Note: the PDK is modified. The flow below ran on ASAP7 with modified .lib files, in which the cells' delays, pin capacitances and power were randomly rescaled. The results are therefore not those of the original ASAP7. The other PDK files (.lef, .gds, wire RC) are unchanged.

<file path="src/rtl/mux81_rr.sv">
// Eight-lane round-robin merge onto one registered ready/valid output channel.
// out_sel tags each beat with its source lane so a downstream demux can steer it back.
module mux81_rr #(
    parameter int W = 1
) (
    input  logic           clk,
    input  logic           rst,
    input  logic [8*W-1:0] in_data,
    input  logic [7:0]     in_valid,
    output logic [7:0]     in_ready,
    output logic [W-1:0]   out_data,
    output logic [2:0]     out_sel,
    output logic           out_valid,
    input  logic           out_ready
);

    logic [2:0]   ptr_reg;
    logic         out_valid_reg;
    logic [W-1:0] out_data_reg;
    logic [2:0]   out_sel_reg;

    logic         free;
    logic         do_grant;
    logic [2:0]   grant;
    logic [W-1:0] lane [8];

    genvar gi;
    generate
        for (gi = 0; gi < 8; gi++) begin : g_lane
            assign lane[gi]     = in_data[gi*W +: W];
            assign in_ready[gi] = do_grant && (grant == 3'(gi));
        end
    endgenerate

    assign free     = !out_valid_reg || out_ready;
    assign do_grant = free && (in_valid != 8'h00) && !rst;

    // Scan from the farthest offset down so the nearest valid lane past ptr wins.
    always_comb begin
        grant = ptr_reg;
        for (int k = 7; k >= 0; k--) begin
            if (in_valid[ptr_reg + 3'(k)]) begin
                grant = ptr_reg + 3'(k);
            end
        end
    end

    always_ff @(posedge clk) begin
        if (rst) begin
            ptr_reg       <= 3'd0;
            out_valid_reg <= 1'b0;
            out_data_reg  <= '0;
            out_sel_reg   <= 3'd0;
        end else if (do_grant) begin
            out_data_reg  <= lane[grant];
            out_sel_reg   <= grant;
            out_valid_reg <= 1'b1;
            ptr_reg       <= grant + 3'd1;
        end else if (free) begin
            out_valid_reg <= 1'b0;
        end
    end

    assign out_valid = out_valid_reg;
    assign out_data  = out_data_reg;
    assign out_sel   = out_sel_reg;

endmodule
</file>
<file path="config.mk">
export PLATFORM = asap7
export DESIGN_NAME = mux81_rr
export DESIGN_NICKNAME = d
export VERILOG_FILES = /design/src/rtl/mux81_rr.sv
export SDC_FILE = /design/constraint.sdc
export NUM_CORES = 1
export LEC_CHECK = 0
export BC_NLDM_LIB_FILES = /design/modified/asap7sc7p5t_AO_RVT_FF_nldm_211120.lib /design/modified/asap7sc7p5t_INVBUF_RVT_FF_nldm_220122.lib /design/modified/asap7sc7p5t_OA_RVT_FF_nldm_211120.lib /design/modified/asap7sc7p5t_SIMPLE_RVT_FF_nldm_211120.lib /design/modified/asap7sc7p5t_SEQ_RVT_FF_nldm_220123.lib
export BUFFER_PORTS_ARGS = -buffer_cell BUFx2_ASAP7_75t_R
export CORE_ASPECT_RATIO = 1.25
export CORE_MARGIN = 2
export CORE_UTILIZATION = 57
export CORNER = BC
export CTS_CLUSTER_SIZE = 12
export DETAILED_ROUTE_END_ITERATION = 8
export GPL_TIMING_DRIVEN = 0
export PLACE_DENSITY = 0.92
export SLEW_MARGIN = 0
export SYNTH_ARGS = -nofsm -noshare
export SYNTH_HDL_FRONTEND = slang
export SYNTH_SLANG_ARGS = --single-unit
</file>
<file path="constraint.sdc">
# times in ps, capacitances in fF
create_clock -name clk -period 420 [get_ports clk]
set_clock_uncertainty 15 [all_clocks]
set_input_delay 105 -clock clk [delete_from_list [all_inputs] [get_ports clk]]
set_output_delay 105 -clock clk [all_outputs]
set_load 10 [all_outputs]
</file>
<file path="asap7_excerpts/config.mk">
# Some lines of asap7/config.mk
# A value set with ?= is a default, which the design's own settings replace.
export DONT_USE_CELLS          = *x1p*_ASAP7* *xp*_ASAP7*
export DONT_USE_CELLS          += SDF* ICG*
export PLACE_DENSITY ?= 0.60
export MIN_ROUTING_LAYER       ?= M2
export MIN_CLK_ROUTING_LAYER   ?= M4
export MAX_ROUTING_LAYER       ?= M7
</file>
<file path="asap7_excerpts/tech.lef">
# Some lines of asap7/lef/asap7_tech_1x_201209.lef
LAYER M1
  TYPE ROUTING ;
  DIRECTION VERTICAL ;
  PITCH 0.036 ;
  WIDTH 0.018 ;
END M1
LAYER M2
  TYPE ROUTING ;
  DIRECTION HORIZONTAL ;
  WIDTH 0.018 ;
  PITCH 0.045 0.036 ;
END M2
LAYER M3
  TYPE ROUTING ;
  DIRECTION VERTICAL ;
  PITCH 0.036 ;
  WIDTH 0.018 ;
END M3
LAYER M4
  TYPE ROUTING ;
  DIRECTION HORIZONTAL ;
  PITCH 0.048 ;
  WIDTH 0.024 ;
END M4
LAYER M5
  TYPE ROUTING ;
  DIRECTION VERTICAL ;
  PITCH 0.048 ;
  WIDTH 0.024 ;
END M5
LAYER M6
  TYPE ROUTING ;
  DIRECTION HORIZONTAL ;
  PITCH 0.064 ;
  WIDTH 0.032 ;
END M6
LAYER M7
  TYPE ROUTING ;
  DIRECTION VERTICAL ;
  PITCH 0.064 ;
  WIDTH 0.032 ;
  TYPE ROUTING ;
  DIRECTION VERTICAL ;
END M7
# Some lines of asap7/lef/asap7sc7p5t_28_R_1x_220121a.lef
SITE asap7sc7p5t
  CLASS CORE ;
  SIZE 0.054 BY 0.270 ;
END asap7sc7p5t
</file>
<file path="asap7_excerpts/setRC.tcl">
# Some lines of asap7/setRC.tcl
# kohm/um and fF/um, for estimates until the routed wires are extracted.
set_layer_rc -layer M2 -resistance 4.62311E-02 -capacitance 1.84542E-01
set_layer_rc -layer M3 -resistance 3.63251E-02 -capacitance 1.53955E-01
set_layer_rc -layer M4 -resistance 2.03083E-02 -capacitance 1.89434E-01
set_layer_rc -layer M5 -resistance 1.93005E-02 -capacitance 1.71593E-01
set_layer_rc -layer M6 -resistance 1.18619E-02 -capacitance 1.76146E-01
set_layer_rc -layer M7 -resistance 1.25311E-02 -capacitance 1.47030E-01
set_wire_rc -signal -resistance 3.23151E-02 -capacitance 1.73323E-01
set_wire_rc -clock -resistance 5.13971E-02 -capacitance 1.44549E-01
</file>
<file path="asap7_excerpts/modified/cells.lib">
/* modified .lib (not the original values) */
/* Excerpt of the modified library that the flow read. It holds, for a selection of cell families,
   the type with the most total area after synthesis of the first run. It also covers part of the
   worst setup path after layout of the first run. Some of that path's arcs have their delay table,
   with only the index points near the path's slews and loads. Where several tables fit an arc's
   edges, the slowest sets its delay; tables that set no delay on this path are left out. The other
   tables are samples, cut to their first index points. All files have the units and conditions of
   the first. Other cells, attributes and tables are omitted. */
/* /design/modified/asap7sc7p5t_AO_RVT_FF_nldm_211120.lib (modified) */
library (asap7sc7p5t_AO_RVT_FF_nldm_211120) {
  delay_model : table_lookup;
  capacitive_load_unit (1,ff);
  leakage_power_unit : "1pW";
  time_unit : "1ps";
  voltage_unit : "1V";
  input_threshold_pct_fall : 50;
  input_threshold_pct_rise : 50;
  nom_voltage : 0.77;
  output_threshold_pct_fall : 50;
  output_threshold_pct_rise : 50;
  slew_lower_threshold_pct_fall : 10;
  slew_lower_threshold_pct_rise : 10;
  slew_upper_threshold_pct_fall : 90;
  slew_upper_threshold_pct_rise : 90;
  lu_table_template (delay_template_7x7_x1) {
    variable_1 : input_net_transition;
    variable_2 : total_output_net_capacitance;
  }
  cell (AOI211x1_ASAP7_75t_R) {
    area : 0.17496;
    leakage_power () {
      value : 71.6407;
    }
    pin (Y) {
      direction : output;
      function : "(!A1 * !B * !C) + (!A2 * !B * !C)";
      timing () {
        related_pin : "B";
        timing_sense : negative_unate;
        timing_type : combinational;
        when : "(!A1 * A2 * !C)";
        cell_fall (delay_template_7x7_x1) {
          index_1 ("5, 10, 20");
          index_2 ("0.72, 1.44");
          values ( \
            "6.41808, 8.14254", \
            "7.93208, 9.66369", \
            "10.1855, 12.3825" \
          );
        }
      }
    }
    pin (A1) {
      direction : input;
      capacitance : 0.79672;
    }
    pin (A2) {
      direction : input;
      capacitance : 0.86739;
    }
    pin (B) {
      direction : input;
      capacitance : 0.848314;
    }
    pin (C) {
      direction : input;
      capacitance : 0.921922;
    }
  }
}
/* /design/modified/asap7sc7p5t_INVBUF_RVT_FF_nldm_220122.lib (modified) */
library (asap7sc7p5t_INVBUF_RVT_FF_nldm_211120) {
  lu_table_template (delay_template_7x7_x1) {
    variable_1 : input_net_transition;
    variable_2 : total_output_net_capacitance;
  }
  cell (BUFx12f_ASAP7_75t_R) {
    area : 0.26244;
    leakage_power () {
      value : 808.883;
    }
    pin (Y) {
      direction : output;
      function : "A";
    }
    pin (A) {
      direction : input;
      capacitance : 2.91396;
    }
  }
  cell (BUFx2_ASAP7_75t_R) {
    area : 0.0729;
    pin (Y) {
      direction : output;
      function : "A";
      timing () {
        related_pin : "A";
        timing_sense : positive_unate;
        timing_type : combinational;
        cell_rise (delay_template_7x7_x1) {
          index_1 ("5, 10, 20");
          index_2 ("1.44, 2.88, 5.76, 11.52, 23.04");
          values ( \
            "8.59811, 10.1477, 12.8954, 18.0946, 28.3154", \
            "9.63125, 11.1769, 13.9263, 19.1245, 29.3425", \
            "11.4622, 12.9981, 15.7406, 20.9381, 31.1633" \
          );
        }
      }
    }
    pin (A) {
      direction : input;
      capacitance : 0.646287;
    }
  }
  cell (INVx1_ASAP7_75t_R) {
    area : 0.04374;
    leakage_power () {
      value : 50.2289;
    }
    pin (Y) {
      direction : output;
      function : "!A";
      timing () {
        related_pin : "A";
        timing_sense : negative_unate;
        timing_type : combinational;
        cell_rise (delay_template_7x7_x1) {
          index_1 ("5, 10");
          index_2 ("0.72, 1.44, 2.88");
          values ( \
            "4.22141, 5.82654, 8.96965", \
            "5.42272, 7.19338, 10.3223" \
          );
        }
      }
    }
    pin (A) {
      direction : input;
      capacitance : 0.786273;
    }
  }
}
/* /design/modified/asap7sc7p5t_OA_RVT_FF_nldm_211120.lib (modified) */
library (asap7sc7p5t_OA_RVT_FF_nldm_211120) {
  lu_table_template (delay_template_7x7_x1) {
    variable_1 : input_net_transition;
    variable_2 : total_output_net_capacitance;
  }
  power_lut_template (power_template_7x7_x1) {
    variable_1 : input_transition_time;
    variable_2 : total_output_net_capacitance;
  }
  cell (OA211x2_ASAP7_75t_R) {
    area : 0.11664;
    leakage_power () {
      value : 237.319;
    }
    pin (Y) {
      direction : output;
      function : "(A1 * B * C) + (A2 * B * C)";
      timing () {
        related_pin : "B";
        timing_sense : positive_unate;
        timing_type : combinational;
        when : "(A1 * A2 * C)";
        cell_fall (delay_template_7x7_x1) {
          index_1 ("5, 10, 20");
          index_2 ("1.44, 2.88");
          values ( \
            "20.7124, 23.0443", \
            "21.9951, 24.3244", \
            "24.5286, 26.8611" \
          );
        }
      }
      internal_power () {
        related_pin : "C";
        when : "(!A1 * A2 * B)";
        rise_power (power_template_7x7_x1) {
          index_1 ("5, 10, 20");
          index_2 ("1.44, 2.88, 5.76");
          values ( \
            "0.220103, 0.225857, 0.234713", \
            "0.218061, 0.223621, 0.232553", \
            "0.215528, 0.220225, 0.222964" \
          );
        }
      }
    }
    pin (A1) {
      direction : input;
      capacitance : 0.449168;
    }
    pin (A2) {
      direction : input;
      capacitance : 0.473448;
    }
    pin (B) {
      direction : input;
      capacitance : 0.362724;
    }
    pin (C) {
      direction : input;
      capacitance : 0.371227;
    }
  }
}
/* /design/modified/asap7sc7p5t_SIMPLE_RVT_FF_nldm_211120.lib (modified) */
library (asap7sc7p5t_SIMPLE_RVT_FF_nldm_250407) {
  lu_table_template (delay_template_7x7) {
    variable_1 : input_net_transition;
    variable_2 : total_output_net_capacitance;
  }
  power_lut_template (power_template_7x7) {
    variable_1 : input_transition_time;
    variable_2 : total_output_net_capacitance;
  }
  cell (AND2x2_ASAP7_75t_R) {
    area : 0.08748;
    cell_leakage_power : 154.448;
    leakage_power () {
      value : 154.448;
    }
    pin (Y) {
      direction : output;
      function : "(A * B)";
      timing () {
        related_pin : "B";
        timing_sense : positive_unate;
        timing_type : combinational;
        cell_rise (delay_template_7x7) {
          index_1 ("5, 10, 20");
          index_2 ("1.44, 2.88, 5.76");
          values ( \
            "9.31366, 10.921, 13.6845", \
            "10.2447, 11.8451, 14.6172", \
            "11.9514, 13.5508, 16.3361" \
          );
        }
      }
      internal_power () {
        related_pin : "B";
        rise_power (power_template_7x7) {
          index_1 ("5, 10, 20");
          index_2 ("1.44, 2.88, 5.76");
          values ( \
            "0.421556, 0.435633, 0.449183", \
            "0.415182, 0.427487, 0.442407", \
            "0.40716, 0.414771, 0.430753" \
          );
        }
      }
    }
    pin (A) {
      direction : input;
      capacitance : 0.508974;
    }
    pin (B) {
      direction : input;
      capacitance : 0.51931;
    }
  }
  cell (NAND2x1_ASAP7_75t_R) {
    area : 0.08748;
    cell_leakage_power : 106.613;
    leakage_power () {
      value : 106.613;
    }
    pin (Y) {
      direction : output;
      function : "(!A) + (!B)";
      timing () {
        related_pin : "B";
        timing_sense : negative_unate;
        timing_type : combinational;
        cell_fall (delay_template_7x7) {
          index_1 ("5, 10");
          index_2 ("0.72, 1.44");
          values ( \
            "4.82564, 6.27916", \
            "5.90387, 7.64451" \
          );
        }
      }
    }
    pin (A) {
      direction : input;
      capacitance : 1.21925;
    }
    pin (B) {
      direction : input;
      capacitance : 1.22102;
    }
  }
  cell (NOR2x1_ASAP7_75t_R) {
    area : 0.08748;
    cell_leakage_power : 101.838;
    leakage_power () {
      value : 101.838;
    }
    pin (Y) {
      direction : output;
      function : "(!A * !B)";
      timing () {
        related_pin : "A";
        timing_sense : negative_unate;
        timing_type : combinational;
        cell_rise (delay_template_7x7) {
          index_1 ("5, 10");
          index_2 ("0.72, 1.44, 2.88");
          values ( \
            "5.56019, 7.10824, 10.136", \
            "6.55892, 8.15638, 11.1993" \
          );
        }
      }
    }
    pin (A) {
      direction : input;
      capacitance : 1.10033;
    }
    pin (B) {
      direction : input;
      capacitance : 1.11523;
    }
  }
  cell (OR3x1_ASAP7_75t_R) {
    area : 0.08748;
    cell_leakage_power : 104.842;
    leakage_power () {
      value : 104.842;
    }
    pin (Y) {
      direction : output;
      function : "(A) + (B) + (C)";
      timing () {
        related_pin : "C";
        timing_sense : positive_unate;
        timing_type : combinational;
        cell_fall (delay_template_7x7) {
          index_1 ("5, 10");
          index_2 ("1.44, 2.88, 5.76");
          values ( \
            "16.0669, 19.1336, 24.448", \
            "16.703, 19.7689, 25.0872" \
          );
        }
      }
    }
    pin (A) {
      direction : input;
      capacitance : 0.555641;
    }
    pin (B) {
      direction : input;
      capacitance : 0.521209;
    }
    pin (C) {
      direction : input;
      capacitance : 0.549328;
    }
  }
  cell (XNOR2x2_ASAP7_75t_R) {
    area : 0.16038;
    cell_leakage_power : 213.024;
    leakage_power () {
      value : 213.024;
    }
    pin (Y) {
      direction : output;
      function : "(A * B) + (!A * !B)";
      timing () {
        related_pin : "A";
        timing_sense : non_unate;
        timing_type : combinational;
        cell_rise (delay_template_7x7) {
          index_1 ("5, 10");
          index_2 ("1.44, 2.88");
          values ( \
            "16.5882, 18.4022", \
            "17.5126, 19.3308" \
          );
        }
      }
    }
    pin (A) {
      direction : input;
      capacitance : 1.0606;
    }
    pin (B) {
      direction : input;
      capacitance : 0.994053;
    }
  }
}
/* /design/modified/asap7sc7p5t_SEQ_RVT_FF_nldm_220123.lib (modified) */
library (asap7sc7p5t_SEQ_RVT_FF_nldm_220123) {
  lu_table_template (delay_template_7x7) {
    variable_1 : input_net_transition;
    variable_2 : total_output_net_capacitance;
  }
  power_lut_template (passive_power_template_7x1) {
    variable_1 : input_transition_time;
  }
  cell (DFFHQNx1_ASAP7_75t_R) {
    area : 0.2916;
    leakage_power () {
      value : 352.633;
    }
    pin (QN) {
      direction : output;
      function : "IQN";
      timing () {
        related_pin : "CLK";
        timing_sense : non_unate;
        timing_type : rising_edge;
        cell_rise (delay_template_7x7) {
          index_1 ("5, 10");
          index_2 ("0.72, 1.44, 2.88");
          values ( \
            "22.2782, 24.4769, 28.0717", \
            "23.3163, 25.4887, 29.0877" \
          );
        }
      }
    }
    pin (CLK) {
      direction : input;
      capacitance : 0.52201;
      internal_power () {
        when : "(!D * !QN)";
        fall_power (passive_power_template_7x1) {
          index_1 ("5, 10, 20");
          values ( \
            "0.445262, 0.441668, 0.438469" \
          );
        }
      }
    }
    pin (D) {
      direction : input;
      capacitance : 0.62135;
    }
    ff (IQN,IQNN) {
      clocked_on : "CLK";
      next_state : "!D";
    }
  }
}
</file>
Results with the modified .lib:
; ---- The excerpt's cells in the synthesized netlist of the first run
[synth_cells_by_type]
columns = cell_type, count, area_um2
row1 = OA211x2, 23, 2.683
row2 = AND2x2, 27, 2.362
row3 = DFFHQNx1, 8, 2.333
row4 = OR3x1, 18, 1.575
row5 = NAND2x1, 17, 1.487
row6 = XNOR2x2, 8, 1.283
row7 = AOI211x1, 6, 1.050
row8 = INVx1, 23, 1.006
row9 = BUFx12f, 2, 0.525
row10 = NOR2x1, 6, 0.525
row11 = BUFx2, 6, 0.437
row12 = types not in the excerpt (20), 56, 6.823
row13 = total, 200, 22.089

; ---- Worst setup path after layout of the first run, arc by arc
; With extracted wires. A load is pins plus wire; the timer also models wire resistance, so a delay can differ from the table's value at that load.
[layout_path_start]
path_type = in2out
port_arrival_ps = 105.0
[layout_path_arcs]
columns = cell_type, arc, edges, wire_delay_in_ps, input_slew_ps, fanout, load_cap_fF, cell_delay_ps
row1 = BUFx2, A to Y, rise to rise, 0.0, 0.1, 2, 2.21, 8.4
row2 = NAND2x1, B to Y, rise to fall, 0.1, 6.6, 2, 1.05, 5.9
row3 = OA211x2, B to Y, fall to fall, 0.1, 7.8, 2, 1.24, 21.1
row4 = OR3x1, C to Y, fall to fall, 0.1, 8.6, 4, 5.27, 23.7
row5 = NAND2x2, B to Y, fall to rise, 0.6, 23.1, 8, 6.44, 18.0
row6 = AO21x2, B to Y, rise to rise, 0.5, 24.3, 2, 1.47, 16.5
row7 = AOI211x1, B to Y, rise to fall, 0.1, 8.5, 1, 0.59, 7.2
row8 = AO21x2, B to Y, fall to fall, 0.0, 15.9, 3, 3.01, 22.8
row9 = AOI21x1, B to Y, fall to rise, 0.1, 12.1, 1, 1.72, 12.0
row10 = BUFx6f, A to Y, rise to rise, 0.2, 15.9, 8, 7.39, 10.7
row11 = AND2x2, B to Y, rise to rise, 1.3, 8.8, 2, 1.15, 9.7
row12 = AND2x2, B to Y, rise to rise, 0.1, 4.8, 1, 0.76, 8.5
row13 = BUFx2, A to Y, rise to rise, 0.1, 4.2, 1, 10.29, 15.9
[layout_path_end]
arrival_ps = 290.2
required_ps = 300.0
setup_slack_ps = 9.8

Results with the modified .lib:
==> flow_summary.yaml, run 1 <==
placement:
  portBuffers: 31
  dpl_cell_area_um2: 25.81
  gp_congestion: 0.5195
  dp_hpwl_um: 402.1
  place_ws_ps: -2.591
global_routing:
  grt_pass1_vias: 1788
  grt_max_degree: 11
  use_m2_pct: 9.883
  grt_pass1_wl_um: 762
  globalRouteTotalUtil_pct: 5.304
  gr-usage-m3_pct: 12.00
  gr-total-overflow: 0
  busiest_layer: "M3"
  m4_usage_pct: 1.262
clock_network:
  clk_path_buf_depth: 2
  h-tree-depth: 1
  cts_tree: "built"
  cts_num_sinks: 8
  clkSlewWorstSetupHoldPaths_ps: 8
  cts-resized-gates: 0
  root_buffer: "BUFx2"
  numCtsBuffers: 3
  hold_buffers: 0
  insertion_delay_ps: 19
routing:
  drt_first_pass_iters: 2
  vias_per_cell: 6.500
  wirelength_um: 464
  num_vias: 1859
  antenna_left: 0
  drt_iter0_drc: 16
  route.detailed.drc: 0
  wl_per_cell_um: 1.622
hold_path:
  hold_path.class: "flop to flop"
  holdPathStages: 1
power:
  p_leak_nw: 29.10
  power.density_nw_per_um2: 28080
  peakVddDrop_mv: 13.19
  total_power_w: 0.0007373
timing:
  relSlewSlack_pct: 90.42
  fin_crit_sh_pct: 97.67
  final-max-slew-violation-count: 0
  fin_crit_ps: 410.2
  postLayoutSetupSlackWorst_ps: 9.799
  rsz0062_at_grt: "no"
  finalHoldViolCount: 0
  finalSetupViolations: 0
  max_freq_mhz: 2438
  worst_slew_pin_slew_ps: 30.66
floorplanning:
  die_x_um: 9.567
  row_count: 25
  die_area_um2: 104.8
  die_h_um: 10.96
  start_util_pct: 59.41
  io_pins: 32
  core_um2: 37.18
finish:
  finalInstanceArea_um2: 26.26
  layout-drive-gt1-share_pct: 53.39
  fillCellCount: 211
  fin_nets: 257
  ff_latch_area_um2: 2.333
  syn_to_final_growth_pct: 18.88
  diodes: 0
  multi_input_area_um2: 17.61
critical_path:
  critPathSlowestCell: "OR3x1"
  crit_fanout: 8
  cp-start-kind: "input port"
  crit_cells: 13
  cp.required_ps: 300
  worst-path-buf-inv: 3
  crit_path_end_kind: "output pin"
  cp_top_family: "compound AO/OA/AOI/OAI gates"
  critPathMaxStageDelay_ps: 24
  arrival_ps: 290
  worstSetupPathType: "input port to output pin"
  crit_path_cell_trace: "BUFx2 -> NAND2x1 -> OA211x2 -> OR3x1 -> NAND2x2 -> AO21x2 -> AOI211x1 -> AO21x2 -> AOI21x1 -> BUFx6f -> AND2x2 -> AND2x2 -> BUFx2"
  reg2reg_depth: 12
logic_synthesis:
  yosys_warnings: 1
  synthArstFlopShare_pct: 0
  synth_cell_type_count: 31
  synth_seq_cells: 8
  synthFlopType: "DFFHQNx1"
  syn-instance-count: 200
  ys_seq_area_share_pct: 10.56
  syn_area_um2: 22.09
  syn_nets: 219
  synth_area_per_cell_um2: 0.1104
run_status:
  status: "finished, final reports clean"
flow_run:
  max_cap_viol_count: 0
[cells in the final DEF (no fill, tap or decap), types with 4 or more instances in the layout]
| cell | count |
|---|---|
| OA211x2 | 23 |
| BUFx2 | 40 |
| INVx1 | 23 |
| NAND2x1 | 17 |
| XNOR2x2 | 8 |
| DFFHQNx1 | 8 |
| AND4x1 | 5 |
| AND2x2 | 27 |
| OR3x1 | 18 |
| AOI211x1 | 6 |
| OA21x2 | 7 |
| AO21x1 | 10 |
| NOR2x1 | 6 |
| AND3x1 | 4 |
[cells by family (layout without fill, tap and decap cells)]
group	count (synthesis)	count (layout)	share of synthesized area (%)
XOR/XNOR	9	9	6.535
buffers and inverters	33	69	9.703
AO/OA/AOI/OAI	62	62	36.24
flip-flops	8	8	10.56
AND/OR/NAND/NOR	88	88	36.96
[routing by layer]
metal	part of all wire (%)	wire length (µm)	up-vias
M1	-	-	789
M2	34	159	970
M3	54	249	83
M4	7.8	36	17
M5	3.9	18	0
M6	0	0	0
M7	0	0	-
[where the power goes]
| group | total (W) | switching (W) | internal [W] |
|---|---|---|---|
| clock | 0.0000164 | 0.0000100 | 0.00000636 |
| combinational | 0.000684 | 0.000385 | 0.000299 |
| sequential | 0.0000368 | 0.00000638 | 0.0000304 |
[stage by stage]
step | instances | utilization [%] | setup TNS, ps | hold slack (ps)
final | 286 | 70.63 | 0 | 14.54
after global routing | 286 | 70.63 | 0 | 15.77
after CTS | 286 | 70.63 | 0 | 14.86
after detailed placement | 281 | 69.41 | -12.96 | 14.74
after global placement | 281 | 69.41 | -3.318 | 14.60
after floorplan | 200 | - | 0 | 13.51
[final timing paths]
| check | from | to | slack (ps) |
|---|---|---|---|
| worst max-delay path | in_valid[1] | in_ready[5] | 10 |
| worst min-delay path | out_sel[0] | out_sel[0] | 15 |
| worst max register to register | ptr_reg[1] | out_data | 158 |
| worst min register to register | out_sel[0] | out_sel[0] | 15 |
[area by class of cell]
cell class,count,share of cell area [%]
inverter,23,3.831
multi-input combinational,159,67.07
clock buffer,3,0.8329
tap,50,5.552
sequential,8,8.884
timing repair buffer,33,9.495
buffer,10,4.331
[cell usage after synthesis (4+ instances only)]
cell / n / share of area [%]
OA211x2: 23 / 12
DFFHQNx1: 8 / 11
AND4x1: 5 / 2.3
NAND2x1: 17 / 6.7
INVx1: 23 / 4.6
NOR2x1: 6 / 2.4
AO21x1: 10 / 4.0
BUFx2: 6 / 2.0
XNOR2x2: 8 / 5.8
OR3x1: 18 / 7.1
AND2x2: 27 / 11
OA21x2: 7 / 3.2
AND3x1: 4 / 1.6
AOI211x1: 6 / 4.8
[repair_timing]
item / CTS / global route
setup endpoints to repair: 8 / 0
setup buffers: 2 / 0
hold endpoints to repair: 0 / 0
Power figures use the tool's default switching activity.
==> run 2: changes to the inputs <==
--- a/config.mk
+++ b/config.mk
@@ -5,16 +5,16 @@
 export SDC_FILE = /design/constraint.sdc
 export NUM_CORES = 1
 export LEC_CHECK = 0
+export ABC_AREA = 1
 export BC_NLDM_LIB_FILES = /design/modified/asap7sc7p5t_AO_RVT_FF_nldm_211120.lib /design/modified/asap7sc7p5t_INVBUF_RVT_FF_nldm_220122.lib /design/modified/asap7sc7p5t_OA_RVT_FF_nldm_211120.lib /design/modified/asap7sc7p5t_SIMPLE_RVT_FF_nldm_211120.lib /design/modified/asap7sc7p5t_SEQ_RVT_FF_nldm_220123.lib
 export BUFFER_PORTS_ARGS = -buffer_cell BUFx2_ASAP7_75t_R
-export CORE_ASPECT_RATIO = 1.25
 export CORE_MARGIN = 2
 export CORE_UTILIZATION = 57
 export CORNER = BC
 export CTS_CLUSTER_SIZE = 12
 export DETAILED_ROUTE_END_ITERATION = 8
 export GPL_TIMING_DRIVEN = 0
-export PLACE_DENSITY = 0.92
+export PLACE_DENSITY = 0.83
 export SLEW_MARGIN = 0
 export SYNTH_ARGS = -nofsm -noshare
 export SYNTH_HDL_FRONTEND = slang
Results with the modified .lib:
==> run 2 against run 1 <==
- first-iteration DRC count is 19% higher
- maximum frequency up 2.4%
- design area is 4.8% lower
- cell count is 0.70% higher
- clock-buffer cell count stayed put
- hold slack improved by 8.4 ps
- utilization shrank 1.1 points
- non-clock buffer count fell by 7
- register-to-register slack improved by 25 ps
- critical path depth is 4 higher
- wire length shrank 7.8%
- critical path type unchanged
==> flow_summary.yaml, run 2 <==
clock_network:
  postCtsSetupBuffers: 0
  cts_tree: "built"
  root_buffer: "BUFx2"
  hold_buffers: 0
  cts-resized-gates: 0
  insertion_delay_ps: 18
  numCtsBuffers: 3
  clk_path_buf_depth: 2
  h-tree-depth: 1
  cts_num_sinks: 8
  clkSlewWorstSetupHoldPaths_ps: 8
logic_synthesis:
  syn-instance-count: 210
  synth_seq_cells: 8
  synth_area_leaders: "OAI21x1, NOR2x1, DFFHQNx1, AND3x1, AND2x2"
  syn_nets: 229
  yosys_warnings: 1
  synth_commonest_cells: "NOR2x1, OAI21x1, INVx1"
  ys_seq_area_share_pct: 10.99
  synthArstFlopShare_pct: 0
  yosysTopAreaCell: "OAI21x1"
  syn_area_um2: 21.23
  yosysMostFrequentCell: "NOR2x1"
  synth_cell_type_count: 22
  synthFlopType: "DFFHQNx1"
  synth_area_per_cell_um2: 0.1011
  synth.top_cell.area_share_pct: 19.78
floorplanning:
  die_x_um: 10.10
  start_util_pct: 59.09
  row_count: 22
  io_pins: 32
  core_um2: 35.93
  die_h_um: 10.10
  die_area_um2: 102.1
finish:
  fin_nets: 265
  layout-drive-gt1-share_pct: 35.25
  final_cell_mix: "NOR2x1, OAI21x1, BUFx2"
  syn_to_final_growth_pct: 17.72
  mostFrequentLayoutCell: "NOR2x1"
  stdcell_count: 288
  diodes: 0
timing:
  final-max-slew-violation-count: 0
  relSlewSlack_pct: 86.37
  fin_crit_sh_pct: 95.37
  worst_slew_pin_slew_ps: 43.61
  finalSetupTns_ps: 0
  finalHoldViolCount: 0
  max_freq_mhz: 2496
  finalSetupViolations: 0
  whs_ps: 22.98
  postLayoutSetupSlackWorst_ps: 19.43
  rsz0062_at_grt: "no"
  fin_crit_ps: 400.6
placement:
  place_ws_ps: 20.57
  dp.cells: 285
  gp_congestion: 0.5200
  dp_hpwl_um: 379.9
  portBuffers: 31
routing:
  wl_per_cell_um: 1.486
  routed.top_layer: "M5"
  antenna_left: 0
  drt_first_pass_iters: 2
  num_vias: 1796
  route.detailed.drc: 0
  wirelength_m2_um: 144
  wl_m4_um: 39
  wirelength_um: 428
  vias_per_cell: 6.236
  drt_iter0_drc: 19
  wl_m3_um: 217
critical_path:
  cp.required_ps: 300
  timing.rr.end: "out_sel[0]"
  rrSetupSlack_ps: 183
  crit_fanout: 5
  endpoint: "in_ready[5]"
  arrival_ps: 281
  cp-startpoint: "in_valid[6]"
  cp-start-kind: "input port"
  reg2reg_from: "ptr_reg[0]"
  worstSetupPathType: "input port to output pin"
  reg2reg_depth: 15
  crit_path_end_kind: "output pin"
global_routing:
  gr-total-overflow: 0
  grt_pass1_wl_um: 703
  grt_pass1_vias: 1641
  globalRouteTotalUtil_pct: 5.167
  grt_max_degree: 11
flow_run:
  max_cap_viol_count: 0
hold_path:
  hold_path.class: "flop to flop"
run_status:
  status: "finished, final reports clean"
[run 2: cell count changes in the layout (fill, tap and decap cells not counted), moves of 5 or more]
cell	previous run	this run
AOI211x1	6	1
AND3x1	4	24
OR3x1	18	0
AND4x1	5	0
NOR2x2	0	7
AO21x1	10	4
INVx2	0	6
AND2x2	27	15
XNOR2x2	8	2
BUFx2	40	35
NOR2x1	6	45
OA211x2	23	0
OAI21x1	3	36
NAND2x1	17	7
[run 2: logic make-up (layout without fill, tap and decap cells)]
family	Yosys count	in the layout	synth area share (%)
buffers and inverters	36	70	9.341
AOI/OAI and AO/OA	57	57	30.36
DFF	8	8	10.99
xor gates and xnor gates	6	6	4.533
and+or+nand+nor	103	103	44.78
[run 2: worst min path at each step]
| stage | start | end | slack (ps) | cells after the start |
|---|---|---|---|---|
| finish | out_valid | out_valid | 23 | 2 |
| global route | out_sel[1] | out_sel[1] | 24 | 2 |
| CTS | out_valid | out_valid | 23 | 2 |
| detailed placement | out_sel[1] | out_sel[1] | 23 | 2 |
| global placement | out_sel[1] | out_sel[1] | 22 | 2 |
| floorplan | out_sel[2] | out_sel[2] | 21 | 2 |
[run 2: stage by stage]
stage                     area, µm²  utilization (%)
after floorplan               21.23                -
after global placement        24.77            68.95
after detailed placement      24.77            68.95
after CTS                     24.99            69.56
after global routing          24.99            69.56
final                         24.99            69.56
[run 2: final cells by class]
type	count	area, µm²
buffer	5	0.5395
clock buffer	3	0.2187
fill	221	10.94
inverter	31	1.443
multi-input combinational	166	16.91
sequential	8	2.333
tap	44	1.283
timing repair buffer	31	2.260
[run 2: worst max-delay path, stage by stage]
cell	delay, ps
BUFx2	10
INVx1	6
NOR2x1	6
NOR2x1	10
NOR2x2	9
NOR2x2	8
NOR2x2	8
NOR2x2	9
INVx2	4
AOI21x1	8
OAI21x1	10
AOI21x1	22
NOR2x2	18
NAND2x2	12
INVx2	6
AND3x1	7
BUFx2	16
[run 2: layer usage]
| metal | up-vias | track usage (%) |
|---|---|---|
| M7 | - | 0 |
| M1 | 748 | - |
| M5 | 0 | 1.700 |
| M3 | 109 | 10.64 |
| M2 | 912 | 11.16 |
| M6 | 0 | 0 |
| M4 | 27 | 1.409 |
Power of run 2 is not shown: default switching activity piles up to over one toggle a cycle in this logic, so the estimate is an artifact.
==> run 3: changes to the inputs <==
--- a/config.mk
+++ b/config.mk
@@ -7,7 +7,7 @@
 export LEC_CHECK = 0
 export ABC_AREA = 1
 export BC_NLDM_LIB_FILES = /design/modified/asap7sc7p5t_AO_RVT_FF_nldm_211120.lib /design/modified/asap7sc7p5t_INVBUF_RVT_FF_nldm_220122.lib /design/modified/asap7sc7p5t_OA_RVT_FF_nldm_211120.lib /design/modified/asap7sc7p5t_SIMPLE_RVT_FF_nldm_211120.lib /design/modified/asap7sc7p5t_SEQ_RVT_FF_nldm_220123.lib
-export BUFFER_PORTS_ARGS = -buffer_cell BUFx2_ASAP7_75t_R
+export BUFFER_PORTS_ARGS = -buffer_cell BUFx4_ASAP7_75t_R
 export CORE_MARGIN = 2
 export CORE_UTILIZATION = 57
 export CORNER = BC
Results with the modified .lib:
==> run 3 against run 2 <==
- worst setup slack lost 1.0 ps
- critical path type unchanged
- global-route usage grew 0.11 points
- sequential cell count unchanged
- sequential share of layout area is 0.33 points lower
- critical path depth did not move
- maximum frequency down 0.26%
- cell count stayed put
==> flow_summary.yaml, run 3 (same netlist as run 2, synthesis figures left out) <==
global_routing:
  globalRouteTotalUtil_pct: 5.273
  grt_max_degree: 11
  grt_pass1_vias: 1660
  gr-total-overflow: 0
  grt_pass1_wl_um: 718
floorplanning:
  start_util_pct: 59.09
  core_um2: 35.93
  io_pins: 32
  die_area_um2: 102.1
  die_h_um: 10.10
  row_count: 22
  die_x_um: 10.10
routing:
  wirelength_um: 433
  vias_per_cell: 6.354
  route.detailed.drc: 0
  antenna_left: 0
  drt_iter0_drc: 32
  num_vias: 1830
  drt_first_pass_iters: 3
  wl_per_cell_um: 1.503
finish:
  mostFrequentLayoutCell: "NOR2x1"
  fin_nets: 265
  final_cell_mix: "NOR2x1, OAI21x1, BUFx4"
  stdcell_count: 288
  syn_to_final_growth_pct: 21.98
  diodes: 0
  layout-drive-gt1-share_pct: 35.25
  fillCellCount: 219
timing:
  max_freq_mhz: 2490
  whs_ps: 22.66
  worst_slew_pin_slew_ps: 44.08
  finalHoldViolCount: 0
  final-max-slew-violation-count: 0
  fin_crit_sh_pct: 95.62
  finalSetupTns_ps: 0
  relSlewSlack_pct: 86.23
  fin_crit_ps: 401.6
  rsz0062_at_grt: "no"
  finalSetupViolations: 0
critical_path:
  reg2reg_from: "ptr_reg[0]"
  cp-startpoint: "in_valid[6]"
  timing.rr.end: "out_sel[0]"
  crit_fanout: 5
  reg2reg_depth: 14
  endpoint: "in_ready[5]"
  cp.required_ps: 300
  cp-start-kind: "input port"
  crit_path_end_kind: "output pin"
  worstSetupPathType: "input port to output pin"
  rrSetupSlack_ps: 182
  arrival_ps: 282
clock_network:
  cts_num_sinks: 8
  root_buffer: "BUFx2"
  hold_buffers: 0
  h-tree-depth: 1
  clk_path_buf_depth: 2
  numCtsBuffers: 3
  cts_tree: "built"
  postCtsSetupBuffers: 0
  insertion_delay_ps: 18
  cts-resized-gates: 0
  clkSlewWorstSetupHoldPaths_ps: 8
placement:
  gp_congestion: 0.5275
  portBuffers: 31
  dp.cells: 285
  dp_hpwl_um: 383.7
flow_run:
  max_cap_viol_count: 0
hold_path:
  hold_path.class: "flop to flop"
run_status:
  status: "finished, final reports clean"
## run 3: critical path, stage by stage
cell and delay (ps):
BUFx4 12, INVx1 6, NOR2x1 6, NOR2x1 10, NOR2x2 9, NOR2x2 8
NOR2x2 8, NOR2x2 9, INVx2 4, AOI21x1 8, OAI21x1 10, AOI21x1 22
NOR2x2 18, NAND2x2 12, INVx2 6, AND3x1 7, BUFx4 16
## run 3: final cells by class
class / instances / area, µm² / area share (%)
Buffer: 5 / 0.5395 / 2.083
Clock buffer: 3 / 0.2187 / 0.8446
Inverter: 31 / 1.443 / 5.574
Multi-Input combinational cell: 166 / 16.91 / 65.32
Sequential cell: 8 / 2.333 / 9.009
Tap cell: 44 / 1.283 / 4.955
Timing Repair Buffer: 31 / 3.164 / 12.22
## run 3: layer usage
metal	GRT usage [%]	wire length, µm
M7	0	0
M6	0	0
M5	1.700	23
M4	1.288	37
M3	10.89	216
M2	11.52	156
## run 3: how the worst min path moves through the flow
stage / startpoint / end / slack (ps) / depth (start not counted)
6_report: out_valid / out_valid / 23 / 2
5_1_grt: out_valid / out_valid / 24 / 2
4_1_cts: out_valid / out_valid / 23 / 2
3_5_place_dp: out_valid / out_valid / 22 / 2
3_3_place_gp: out_sel[1] / out_sel[1] / 22 / 2
2_1_floorplan: out_sel[2] / out_sel[2] / 21 / 2
## run 3: through the flow
stage,utilization (%),worst slack (ps),instance area (µm²)
final,72.08,18.40,25.89
after global placement,71.47,20.64,25.68
after CTS,72.08,19.94,25.89
after floorplan,-,47.57,21.23
after detailed placement,71.47,20.04,25.68
after global routing,72.08,9.165,25.89
Power of run 3 is left out for the same reason.
